<file path="src/rtl/dump_pkg.sv">
// Shared types and constants for the state dump reader.
// No logic here; types, tags and widths only.
// Imported by the reader FSM and its output stage.
package dump_pkg;

  typedef enum logic [2:0] {
    ST_IDLE,
    ST_REGS,
    ST_MEM,
    ST_DRAIN,
    ST_DONE
  } state_t;

  localparam logic TAG_REG = 1'b0;
  localparam logic TAG_MEM = 1'b1;

  // Width of out_index and of the internal entry counter.
  localparam int IDX_W = 8;

endpackage

</file>
<file path="src/rtl/dump_out_stage.sv">
// Single output register holding one beat plus its valid/ready handshake.
// Latency: a loaded beat is presented on the cycle after load.
// Backpressure: can_load is high only when empty or the held beat leaves this cycle.
module dump_out_stage
  import dump_pkg::*;
#(
  parameter int DATA_W = 32
) (
  input  logic              clk,
  input  logic              rst,
  input  logic              load,
  input  logic [DATA_W-1:0] load_data,
  input  logic              load_tag,
  input  logic [IDX_W-1:0]  load_index,
  input  logic              load_last,
  input  logic              out_ready,
  output logic              can_load,
  output logic              out_valid,
  output logic [DATA_W-1:0] out_data,
  output logic              out_tag,
  output logic [IDX_W-1:0]  out_index,
  output logic              out_last
);

  // A slot frees up either because it is empty or its beat is taken this edge.
  assign can_load = !out_valid || out_ready;

  // Beat register: load replaces, acceptance without reload empties; fields hold otherwise.
  always_ff @(posedge clk or posedge rst) begin
    if (rst) begin
      out_valid <= 1'b0;
      out_data  <= '0;
      out_tag   <= 1'b0;
      out_index <= '0;
      out_last  <= 1'b0;
    end else if (load) begin
      out_valid <= 1'b1;
      out_data  <= load_data;
      out_tag   <= load_tag;
      out_index <= load_index;
      out_last  <= load_last;
    end else if (out_valid && out_ready) begin
      out_valid <= 1'b0;
    end
  end

endmodule

</file>
<file path="src/rtl/state_dump_reader.sv">
// Streams the register file then data memory words 0..DMEM_WORDS-1 as tagged beats.
// Latency: first beat valid two cycles after start; one beat per cycle thereafter.
// Backpressure: out_ready low stalls the walk; the held beat stays stable.
module state_dump_reader
  import dump_pkg::*;
#(
  parameter int NUM_REGS   = 32,
  parameter int DMEM_WORDS = 64,
  parameter int DATA_W     = 32
) (
  input  logic                        clk,
  input  logic                        rst,
  input  logic                        start,
  output logic [$clog2(NUM_REGS)-1:0] rf_raddr,
  input  logic [DATA_W-1:0]           rf_rdata,
  output logic [31:0]                 dm_raddr,
  input  logic [DATA_W-1:0]           dm_rdata,
  output logic                        out_valid,
  input  logic                        out_ready,
  output logic [DATA_W-1:0]           out_data,
  output logic                        out_tag,
  output logic [IDX_W-1:0]            out_index,
  output logic                        out_last,
  output logic                        busy,
  output logic                        done
);

  localparam int RA_W = $clog2(NUM_REGS);
  localparam logic [IDX_W-1:0] LAST_REG  = IDX_W'(NUM_REGS - 1);
  localparam logic [IDX_W-1:0] LAST_WORD = IDX_W'(DMEM_WORDS - 1);

  state_t             state, state_nxt;
  logic [IDX_W-1:0]   cnt, cnt_nxt;
  logic               can_load;
  logic               load;
  logic [DATA_W-1:0]  load_data;
  logic               load_tag;
  logic               load_last;

  // State and entry counter registers.
  always_ff @(posedge clk or posedge rst) begin
    if (rst) begin
      state <= ST_IDLE;
      cnt   <= '0;
    end else begin
      state <= state_nxt;
      cnt   <= cnt_nxt;
    end
  end

  // Walk control: fetch one entry whenever the output slot can take it.
  always_comb begin
    state_nxt = state;
    cnt_nxt   = cnt;
    load      = 1'b0;
    load_data = '0;
    load_tag  = TAG_REG;
    load_last = 1'b0;
    case (state)
      ST_IDLE: begin
        if (start) begin
          state_nxt = ST_REGS;
          cnt_nxt   = '0;
        end
      end
      ST_REGS: begin
        if (can_load) begin
          load      = 1'b1;
          load_data = rf_rdata;
          load_tag  = TAG_REG;
          if (cnt == LAST_REG) begin
            cnt_nxt   = '0;
            state_nxt = ST_MEM;
          end else begin
            cnt_nxt = cnt + 1'b1;
          end
        end
      end
      ST_MEM: begin
        if (can_load) begin
          load      = 1'b1;
          load_data = dm_rdata;
          load_tag  = TAG_MEM;
          if (cnt == LAST_WORD) begin
            load_last = 1'b1;
            cnt_nxt   = '0;
            state_nxt = ST_DRAIN;
          end else begin
            cnt_nxt = cnt + 1'b1;
          end
        end
      end
      ST_DRAIN: begin
        if (out_valid && out_ready && out_last) begin
          state_nxt = ST_DONE;
        end
      end
      ST_DONE: begin
        state_nxt = ST_IDLE;
      end
      default: begin
        state_nxt = ST_IDLE;
      end
    endcase
  end

  // Read addresses are parked at zero whenever their source is not being walked.
  assign rf_raddr = (state == ST_REGS) ? cnt[RA_W-1:0] : '0;
  assign dm_raddr = (state == ST_MEM) ? {{(30 - IDX_W){1'b0}}, cnt, 2'b00} : '0;

  assign busy = (state == ST_REGS) || (state == ST_MEM) || (state == ST_DRAIN);
  assign done = (state == ST_DONE);

  dump_out_stage #(
    .DATA_W (DATA_W)
  ) u_out (
    .clk        (clk),
    .rst        (rst),
    .load       (load),
    .load_data  (load_data),
    .load_tag   (load_tag),
    .load_index (cnt),
    .load_last  (load_last),
    .out_ready  (out_ready),
    .can_load   (can_load),
    .out_valid  (out_valid),
    .out_data   (out_data),
    .out_tag    (out_tag),
    .out_index  (out_index),
    .out_last   (out_last)
  );

endmodule

</file>
<file path="config.mk">
export PLATFORM = ihp-sg13g2
export DESIGN_NAME = state_dump_reader
export DESIGN_NICKNAME = d
export VERILOG_FILES = /design/src/rtl/dump_pkg.sv /design/src/rtl/dump_out_stage.sv /design/src/rtl/state_dump_reader.sv
export SDC_FILE = /design/constraint.sdc
export NUM_CORES = 1
export LEC_CHECK = 0
export BUFFER_PORTS_ARGS = -buffer_cell sg13g2_buf_2
export CAP_MARGIN = 20
export CORE_UTILIZATION = 47
export DETAILED_ROUTE_END_ITERATION = 7
export PLACE_DENSITY = 0.82
export SYNTH_ARGS = -nofsm -noshare
export SYNTH_HDL_FRONTEND = slang
export SYNTH_SLANG_ARGS = --single-unit
export TNS_END_PERCENT = 1
</file>
<file path="constraint.sdc">
create_clock -name clk -period 1.8 [get_ports clk]
set_clock_uncertainty 0.05 [all_clocks]
set_input_delay 0.36 -clock clk [delete_from_list [all_inputs] [get_ports clk]]
set_output_delay 0.36 -clock clk [all_outputs]
set_load 0.005 [all_outputs]
</file>
== Word-level counts from Yosys, hierarchy flattened ==
Cells that the tools add are included.

* $add $sub $neg: 1
* Equal/unequal tests: 12
* Multiplexer cells: 26
* Reductions and logical operators: 12

{| class="wikitable"
|+ Operator list
! operator !! count
|-
| $mux W32 || 2
|-
| $pmux W32 S2 || 1
|-
| $mux W8 || 5
|-
| $pmux W8 S3 || 1
|-
| $mux W3 || 6
|-
| $ne A2 B2 Y1 const B || 6
|-
| $pmux W3 S4 || 1
|-
| $mux W10 || 1
|-
| $add A8 B1 Y8 const B || 1
|-
| $eq A8 B5 Y1 const B || 1
|-
| $eq A8 B6 Y1 const B || 1
|-
| $mux W1 || 8
|-
| $eq A3 B2 Y1 const B || 2
|-
| $reduce_and A6 Y1 || 1
|-
| $mux W5 || 1
|-
| $reduce_and A4 Y1 || 1
|-
| $eq A3 B1 Y1 const B || 1
|-
| $eq A3 B3 Y1 const B || 1
|-
| $logic_not A3 Y1 || 1
|-
| $logic_or A1 B1 Y1 || 3
|-
| $reduce_bool A3 Y1 || 1
|-
| $logic_and A1 B1 Y1 || 2
|-
| $reduce_bool A2 Y1 || 1
|-
| $reduce_or A2 Y1 || 1
|-
| $logic_not A1 Y1 || 1
|}

* Bits in registers: 54
* Bits of input ports: 68
* Output and inout port bits: 82
* Word-level logic and storage cells: 58

== Longest topological paths before layout ==
Gate-level depths: netlist (run 1).

* Word-level depth: 5
* Gate-level depth with buffers: 8
* Gate-level depth less buffers: 5

== Hierarchy ==
From an unflattened synthesis (run 1), not the netlist that was laid out.

* Cells, all modules: 296
* Area, all modules: 5429.2 um^2

{| class="wikitable"
|+ By module, submodules not included
! module !! times used !! cells each !! area an instance (um^2) !! sequential area each (um^2)
|-
| dump_out_stage || 1 || 93 || 3124.4 || 2106.5
|-
| state_dump_reader || 1 || 203 || 2304.8 || 538.9
|}

== Worst setup path before layout (run 1) ==
Ideal clock, no wire load.

* Path type: input -> register
* Start point: in out_ready
* End point: reg state[0]
* Setup time: 0.117 ns
* Arrival time: 0.975 ns
* Required time: 1.633 ns
* Setup slack: 0.657 ns
* Stages on the path: 5
* Cell sequence: nand2b_1 > nand3_1 > buf_4 > a221oi_1 > a21o_1

* Cells in the longest elaborated chain, start to end: 4
* Elaborated cells between the ends (all ways): 7
* Classes of those cells: 3 x eq/ne; 4 x reduce/logical

{| class="wikitable"
|+ Ends and longest elaborated chain
! element !! RTL line !! text
|-
| start, declared || state_dump_reader.sv:19 || <nowiki>input logic out_ready,</nowiki>
|-
| $logic_and A1 B1 Y1 (2 in a row) || state_dump_reader.sv:94 || <nowiki>if (out_valid && out_ready && out_last) begin</nowiki>
|-
| $ne A2 B2 Y1 (no line) || n/a ||
|-
| $reduce_and A6 Y1 (no line) (*) || n/a ||
|-
| end signal, assigned || state_dump_reader.sv:46 || <nowiki>state <= state_nxt;</nowiki>
|-
| end, declared || state_dump_reader.sv:32 || <nowiki>state_t state, state_nxt;</nowiki>
|}

Mark *: on every way between the ends. The rest lies on a longest branch, timed or not.
A chain may end at the register's enable or synchronous reset.

== Worst setup path in the final report (run 1) ==
* Start point: reg state[1]
* End point: out dm_raddr[7]

* Cells in the longest elaborated chain, start to end: 2

{| class="wikitable"
|+ Ends and longest elaborated chain
! element !! RTL line !! text
|-
| $eq A3 B2 Y1 || state_dump_reader.sv:109 || <nowiki>assign dm_raddr = (state == ST_MEM) ? {{(30 - IDX_W){1'b0}}, cnt, 2'b00} : '0;</nowiki>
|-
| $mux W10 || state_dump_reader.sv:109 ||
|-
| end, declared || state_dump_reader.sv:16 || <nowiki>output logic [31:0] dm_raddr,</nowiki>
|}

Every way passes these cells.

==> impl_results.md, run 1 <==
- Initial antenna violation count: 0
- Hold Crit Depth: 2
- Crit path DAT: 1.17 ns
- Worst-path cell chain: inv_1 > nor3_2 > buf_1 > and2_1 > buf_2
- # Taps: 0
- Hold Path Class: reg -> reg
- Cells after DPL: 415
- Via density: 5.42
- Die Width: 136 µm
- TNS Setup: 0 ns
- Req. time, crit path: 1.39 ns
- Pin count of the biggest net entering global routing: 9
- Total CTS buffers: 9
- P_leak: 272 nW
- DR DRC count: 0
- # setup viols final: 0
- RSZ-0062 raised after global routing: no
- Critical R2R Capture: cnt[2]$_DFFE_PP0P_
- Number of inserted diodes: 0
- Iteration-0 DRC Markers: 129
- Largest area contributor in the netlist: dfrbpq_1
- Synthesis-to-layout area growth: 26.0%
- Worst-path clk slew: 0.05 ns
- Via count: 2309
- Clock Tree Root: buf_4
- Mean Syn Cell Area: 16.8 µm²
- Top cells by area, synth: dfrbpq_1, o21ai_1, a22oi_1
- Reg2Reg Depth: 6
- Cell Int Power: 0.00317 W
- H-tree levels: 3
- Clock sinks: 54
- Net count reported at finish: 494
- Peak supply drop: 7.54 mV
- Crit path buf inv count: 3
- Hold buffer count at CTS: 0
- Max-fanout violation count: 0
- Slew headroom: 0.882
- Gpl congestion: 0.527
- Worst-path fanout max: 6
- Effective utilization at floorplan: 0.483
- Synth top area share: 0.556
- Mapped Cells: 284
- Outcome: finished, final reports clean
- DP Wirelength: 9270 µm
- Fin crit share: 0.875
- Share of power burned in registers: 0.584
- Synth cell types: 26
- Gate power share: 0.318
- First-pass iteration count of the detailed router: 4
- Critical setup path kind: reg -> out
- Crit-path slowest cell: dfrbpq_1
- Netlist Area Pre-Place: 4760 µm²
- Sw Share: 0.269
- Core area: 9860 µm²
- Seq/Total Area, Yosys: 0.556
- Final Hold Viols: 0
- CP max stage delay: 0.25 ns
- Startpoint types: register
- Num rows: 26
- Pwr Total: 0.00434 W
- Global-route wire length before repair: 16400 µm
- Hold Path End: u_out.out_data[8]$_DFFE_PP0P_
- Critical register-to-register path startpoint: state[0]$_DFFE_PP0P_
- GRT Residual Overflow: 0
- Detail Route Antenna Nets: 0
- Die ar.: 18400 µm²
- Register bit total from synthesis: 54
- Largest buffer count on any clock path: 2
- Cts repair resizes: 0
- Later-pin clock latency in the skew report: 0.23 ns
- Share of layout cells above drive strength 1: 0.324
- Max Cap Violations: 0
- Wire per inst: 26.1 µm
- Final Critical Period: 1.58 ns
- Pwr/cell area: 723 nW/µm²
- I/O Buffers: 125
- DRT Wirelength: 11100 µm
- Gr usage total: 0.0801
- Number of global-route vias before repair: 2424
- Stages on worst setup path: 5
- Setup repair bufs after CTS: 0
- Share of power burned in the clock network: 0.098
- Slew @ Worst Pin: 0.296 ns
- Final Non-Filler Cells: 426
- Fin. max-slew vios: 0
- Crit end category: output port
- I/O Pins: 150
- CP delay by family, top: buffers and inverters
- Die Y: 136 µm
- Synth Warn #: 1
- FMAX: 635 MHz
- Flop2flop setup slack: 0.37 ns
- Switch Pwr: 0.00117 W
- CTS tree: built
- Hold_sp: u_out.out_data[8]$_DFFE_PP0P_
==> how the worst max path moves through the flow <==
| stage | start | endpoint | slack [ns] |
|---|---|---|---|
| floorplan | rst | cnt[0]$_DFFE_PP0P_ | 0.24 |
| global placement | out_ready | cnt[2]$_DFFE_PP0P_ | 0.38 |
| detailed placement | out_ready | cnt[2]$_DFFE_PP0P_ | 0.33 |
| CTS | state[1]$_DFFE_PP0P_ | dm_raddr[7] | 0.11 |
| global route | state[1]$_DFFE_PP0P_ | dm_raddr[7] | 0.12 |
| finish | state[1]$_DFFE_PP0P_ | dm_raddr[7] | 0.22 |
==> cell families after synthesis <==
logic type / share of synthesized area
compound gates: 0.171
buf+inv: 0.127
flops: 0.556
simple gates: 0.0964
xor+xnor: 0.0213
mux: 0.0267
other cells: 0.00152
==> synth_stat cells <==
| cell | number |
|---|---|
| xnor2_1 | 3 |
| nand2b_1 | 2 |
| nand4_1 | 2 |
| buf_4 | 2 |
| xor2_1 | 4 |
| nor2b_1 | 1 |
| a21o_1 | 2 |
| nor3_1 | 1 |
| tielo | 1 |
| a21oi_1 | 5 |
| buf_1 | 27 |
| buf_8 | 4 |
| nand3_1 | 4 |
| nand2_1 | 9 |
| a22oi_1 | 33 |
| inv_1 | 41 |
| a221oi_1 | 1 |
| nor2_1 | 11 |
| and3_2 | 1 |
| o21ai_1 | 41 |
| and3_1 | 3 |
| and2_1 | 17 |
| and4_1 | 1 |
| mux2_1 | 7 |
| dfrbpq_1 | 54 |
| buf_2 | 7 |
==> flip-flops by register name, indices dropped and copies added (netlist names) <==
| register | count |
|---|---|
| cnt | 8 |
| state | 3 |
| u_out.out_data | 32 |
| u_out.out_index | 8 |
| u_out.out_last | 1 |
| u_out.out_tag | 1 |
| u_out.out_valid | 1 |
==> worst reg2reg max path: cells and delay by family (launching register included) <==
family / cells / stage delay [ns]
buf+inv: 1 / 0.21
compound gates: 1 / 0.11
simple gates: 2 / 0.36
flops: 1 / 0.25
xor+xnor: 2 / 0.32
==> cells in the final DEF (no fill, tap or decap) <==
master,n
and4_1,1
inv_1,43
dfrbpq_1,54
buf_4,9
nand2b_1,2
a21oi_1,5
and3_2,1
nand3_1,4
nand2_1,9
mux2_1,7
nor2b_1,1
a22oi_1,33
and2_1,17
nor2_1,11
xnor2_1,3
a221oi_1,1
tielo,24
nor3_2,1
nand4_1,2
buf_2,127
buf_1,21
a21o_1,2
xor2_1,4
and3_1,3
o21ai_1,41
==> power by group through the flow <==
stage	Clock, W	Sequential (W)	Combinational (W)
after floorplan	0	0.00253	0.000838
after CTS	0.000437	0.00253	0.00138
after global placement	0	0.00254	0.00134
after detailed placement	0	0.00255	0.00137
final	0.000425	0.00253	0.00138
after global routing	0.000479	0.00257	0.00155
==> routing by layer <==
metal / share of wire / GRT usage / up-vias / wire (µm)
Metal5: 0 / 0 / - / 0
Metal4: 0.0073 / 0 / 0 / 81
Metal3: 0.48 / 0.134 / 29 / 5350
Metal2: 0.51 / 0.194 / 1052 / 5670
Metal1: - / - / 1228 / -
==> stage by stage <==
stage                     setup WS (ns)   util  hold slack, ns  area [µm²]
after floorplan                   0.236      -           0.225        4930
after global placement            0.382  0.593           0.239        5850
after detailed placement          0.325  0.593           0.241        5850
after CTS                         0.107  0.608           0.256        5990
after global routing              0.123  0.609           0.267        6000
final                             0.224  0.609           0.253        6000
==> final cells by class <==
type	instances	area [µm²]
clock buffers	9	131
clock inverters	2	10.9
flip-flops and latches	54	2650
repair buffers	148	1300
multi-input cells	148	1510
inverters	41	223
tie cells	24	174
fillers	532	3860
Note: power is estimated with default switching activity, not from simulation.
==> run 2, diff against run 1 <==
--- a/config.mk
+++ b/config.mk
@@ -10,6 +10,7 @@
 export CORE_UTILIZATION = 47
 export DETAILED_ROUTE_END_ITERATION = 7
 export PLACE_DENSITY = 0.82
+export REMOVE_ABC_BUFFERS = 1
 export SYNTH_ARGS = -nofsm -noshare
 export SYNTH_HDL_FRONTEND = slang
 export SYNTH_SLANG_ARGS = --single-unit
==> constraint.sdc (replaced) <==
create_clock -name clk -period 1.8 [get_ports clk]
set_clock_uncertainty 0.05 [all_clocks]
set_input_delay 0.18 -clock clk [delete_from_list [all_inputs] [get_ports clk]]
set_output_delay 0.18 -clock clk [all_outputs]
set_load 0.005 [all_outputs]
==> impl_results.md, run 2 (synthesized netlist as in run 1, its figures left out) <==
- Pin count of the biggest net entering global routing: 9 (unchanged)
- Max Cap Violations: 0 (unchanged)
- Peak supply drop: 5.18 mV (-31%)
- Crit end category: output port
- Die Width: 136 µm (unchanged)
- First-pass iteration count of the detailed router: 4 (unchanged)
- DR DRC count: 0 (unchanged)
- Cell mode on critical path: buf_1
- Hold buffer count at CTS: 0 (unchanged)
- Effective utilization at floorplan: 0.483 (unchanged)
- Worst-path fanout max: 7 (+1)
- Crit path DAT: 1.23 ns (+0.06 ns)
- Die Y: 136 µm (unchanged)
- Req. time, crit path: 1.57 ns (+0.18 ns)
- Critical setup path kind: reg -> out
- Outcome: finished, final reports clean
- Clock sinks: 54 (unchanged)
- Clock Tree Root: buf_4
- Largest buffer count on any clock path: 2 (unchanged)
- Total CTS buffers: 9 (unchanged)
- Iteration-0 DRC Markers: 111 (-14%)
- DP Wirelength: 9780 µm (+5.5%)
- Fin. max-slew vios: 0 (unchanged)
- GRT Residual Overflow: 0 (unchanged)
- I/O Buffers: 125 (unchanged)
- Cts repair resizes: 0 (unchanged)
- Gpl congestion: 0.531 (+0.80%)
- Number of inserted diodes: 0 (unchanged)
- Final Hold Viols: 0 (unchanged)
- Metal2 Routed Length: 5960 µm (+5.0%)
- Net count reported at finish: 502 (+1.6%)
- Routed Metal3 length: 5640 µm (+5.5%)
- Fin crit share: 0.811 (-0.0640)
- Setup repair bufs after CTS: 0 (unchanged)
- FMAX: 685 MHz (+7.9%)
- TNS Setup: 0 ns (unchanged)
- Pwr Total: 0.00439 W (+1.3%)
- Final Critical Period: 1.46 ns (-0.115 ns)
- Metal4 WL: 204 µm (+150%)
- Num rows: 26 (unchanged)
- Detail Route Antenna Nets: 0 (unchanged)
- Hold Path Class: in -> reg
- Fill cell count: 531 (-0.19%)
- Core Util, Final: 0.615 (+0.00644)
- Register area: 2650 µm² (unchanged)
- Gr usage total: 0.0849 (+0.00480)
- RSZ-0062 raised after global routing: no
- Global-route wire length before repair: 17300 µm (+5.9%)
- Slew headroom: 0.908 (+0.0262)
- Startpoint types: register
- Biggest regs: u_out.out_data x32, cnt x8, u_out.out_index x8
- # Taps: 0 (unchanged)
- # setup viols final: 0 (unchanged)
- Worst-path clk slew: 0.05 ns (about the same)
- CTS tree: built
- Initial antenna violation count: 0 (unchanged)
- Core area: 9860 µm² (unchanged)
- Max-fanout violation count: 0 (unchanged)
- Commonest non-fill, non-tap cells in the layout: buf_2, dfrbpq_1, inv_1
- Synthesis-to-layout area growth: 27.3%
- Number of global-route vias before repair: 2458 (+1.4%)
- Wire per inst: 27.2 µm (+4.4%)
- Worst-path cell chain: inv_1 > nor3_1 > buf_1 > buf_1 > and2_1 > buf_2
- Share of layout cells above drive strength 1: 0.313 (-0.0106)
- Top layer in use: Metal4
- Via count: 2434 (+5.4%)
- Biggest register: u_out.out_data
- Slew @ Worst Pin: 0.230 ns (-0.0658 ns)
- Pwr/cell area: 724 nW/µm² (+0.22%)
- H-tree levels: 3 (unchanged)
- Later-pin clock latency in the skew report: 0.23 ns (about the same)
- I/O Pins: 150 (unchanged)
- Crit-path slowest cell: dfrbpq_1
- Largest register FFs: 32 (unchanged)
- Most common cell after layout, fill and taps aside: buf_2
- Multi-input gate area: 1500 µm² (-0.48%)
- P_leak: 270 nW (-0.83%)
- DRT Wirelength: 11800 µm (+6.4%)
- CP max stage delay: 0.24 ns (about the same)
- Die ar.: 18400 µm² (unchanged)
- Via density: 5.61 (+3.5%)
-- run 2: changes by cell type in the layout (fill, tap and decap cells not counted) --
cell / before / now
buf_1: 21 / 30
buf_8: 0 / 1
nor3_2: 1 / 0
nor3_1: 0 / 1
buf_2: 127 / 125
-- run 2: per-stage QoR --
step	std cells	setup slack [ns]	hold slack [ns]	area [µm²]
after floorplan	267	0.336	0.225	4550
after global placement	423	0.504	0.239	5920
after detailed placement	423	0.409	0.242	5920
after CTS	434	0.332	0.0846	6060
after global routing	434	0.193	0.0680	6060
final	434	0.339	0.0944	6060
-- run 2: power by group --
group          switching (W)  total (W)  internal [W]
logic               0.000743    0.00142      0.000677
registers           0.000206    0.00254       0.00233
clock network       0.000247   0.000435      0.000188
total                0.00120    0.00439       0.00320
-- run 2: worst paths after layout --
path                       depth (start not counted)  slack (ns)                        endpoint                            from
min in group asynchronous                          3        0.35  u_out.out_data[23]$_DFFE_PP0P_                             rst
min                                                3        0.09   u_out.out_data[0]$_DFFE_PP0P_                     rf_rdata[0]
min reg2reg                                        2        0.26  u_out.out_index[0]$_DFFE_PP0P_  u_out.out_index[0]$_DFFE_PP0P_
max in group asynchronous                          4        1.04              cnt[5]$_DFFE_PP0P_                             rst
max reg2reg                                        6        0.35  u_out.out_data[23]$_DFFE_PP0P_            state[0]$_DFFE_PP0P_
max                                                6        0.34                     dm_raddr[7]            state[1]$_DFFE_PP0P_
-- run 2: layer usage --
layer   vias to the layer above  GRT usage
Metal5                        -          0
Metal4                        0          0
Metal3                       50      0.136
Metal2                     1141      0.213
Metal1                     1243          -
-- run 2: cell type report --
class / count / area share
clock buffer: 9 / 0.0215
clock inverter: 2 / 0.00180
inverter: 41 / 0.0368
multi-input combinational: 148 / 0.248
sequential: 54 / 0.436
tie: 24 / 0.0287
timing repair buffer: 156 / 0.227
-- run 2: worst max-delay path, delay by kind of cell, from the launching register on --
family / cells / cell delay [ns]
buffers and inverters: 4 / 0.50
and+or+nand+nor: 2 / 0.27
DFF: 1 / 0.24
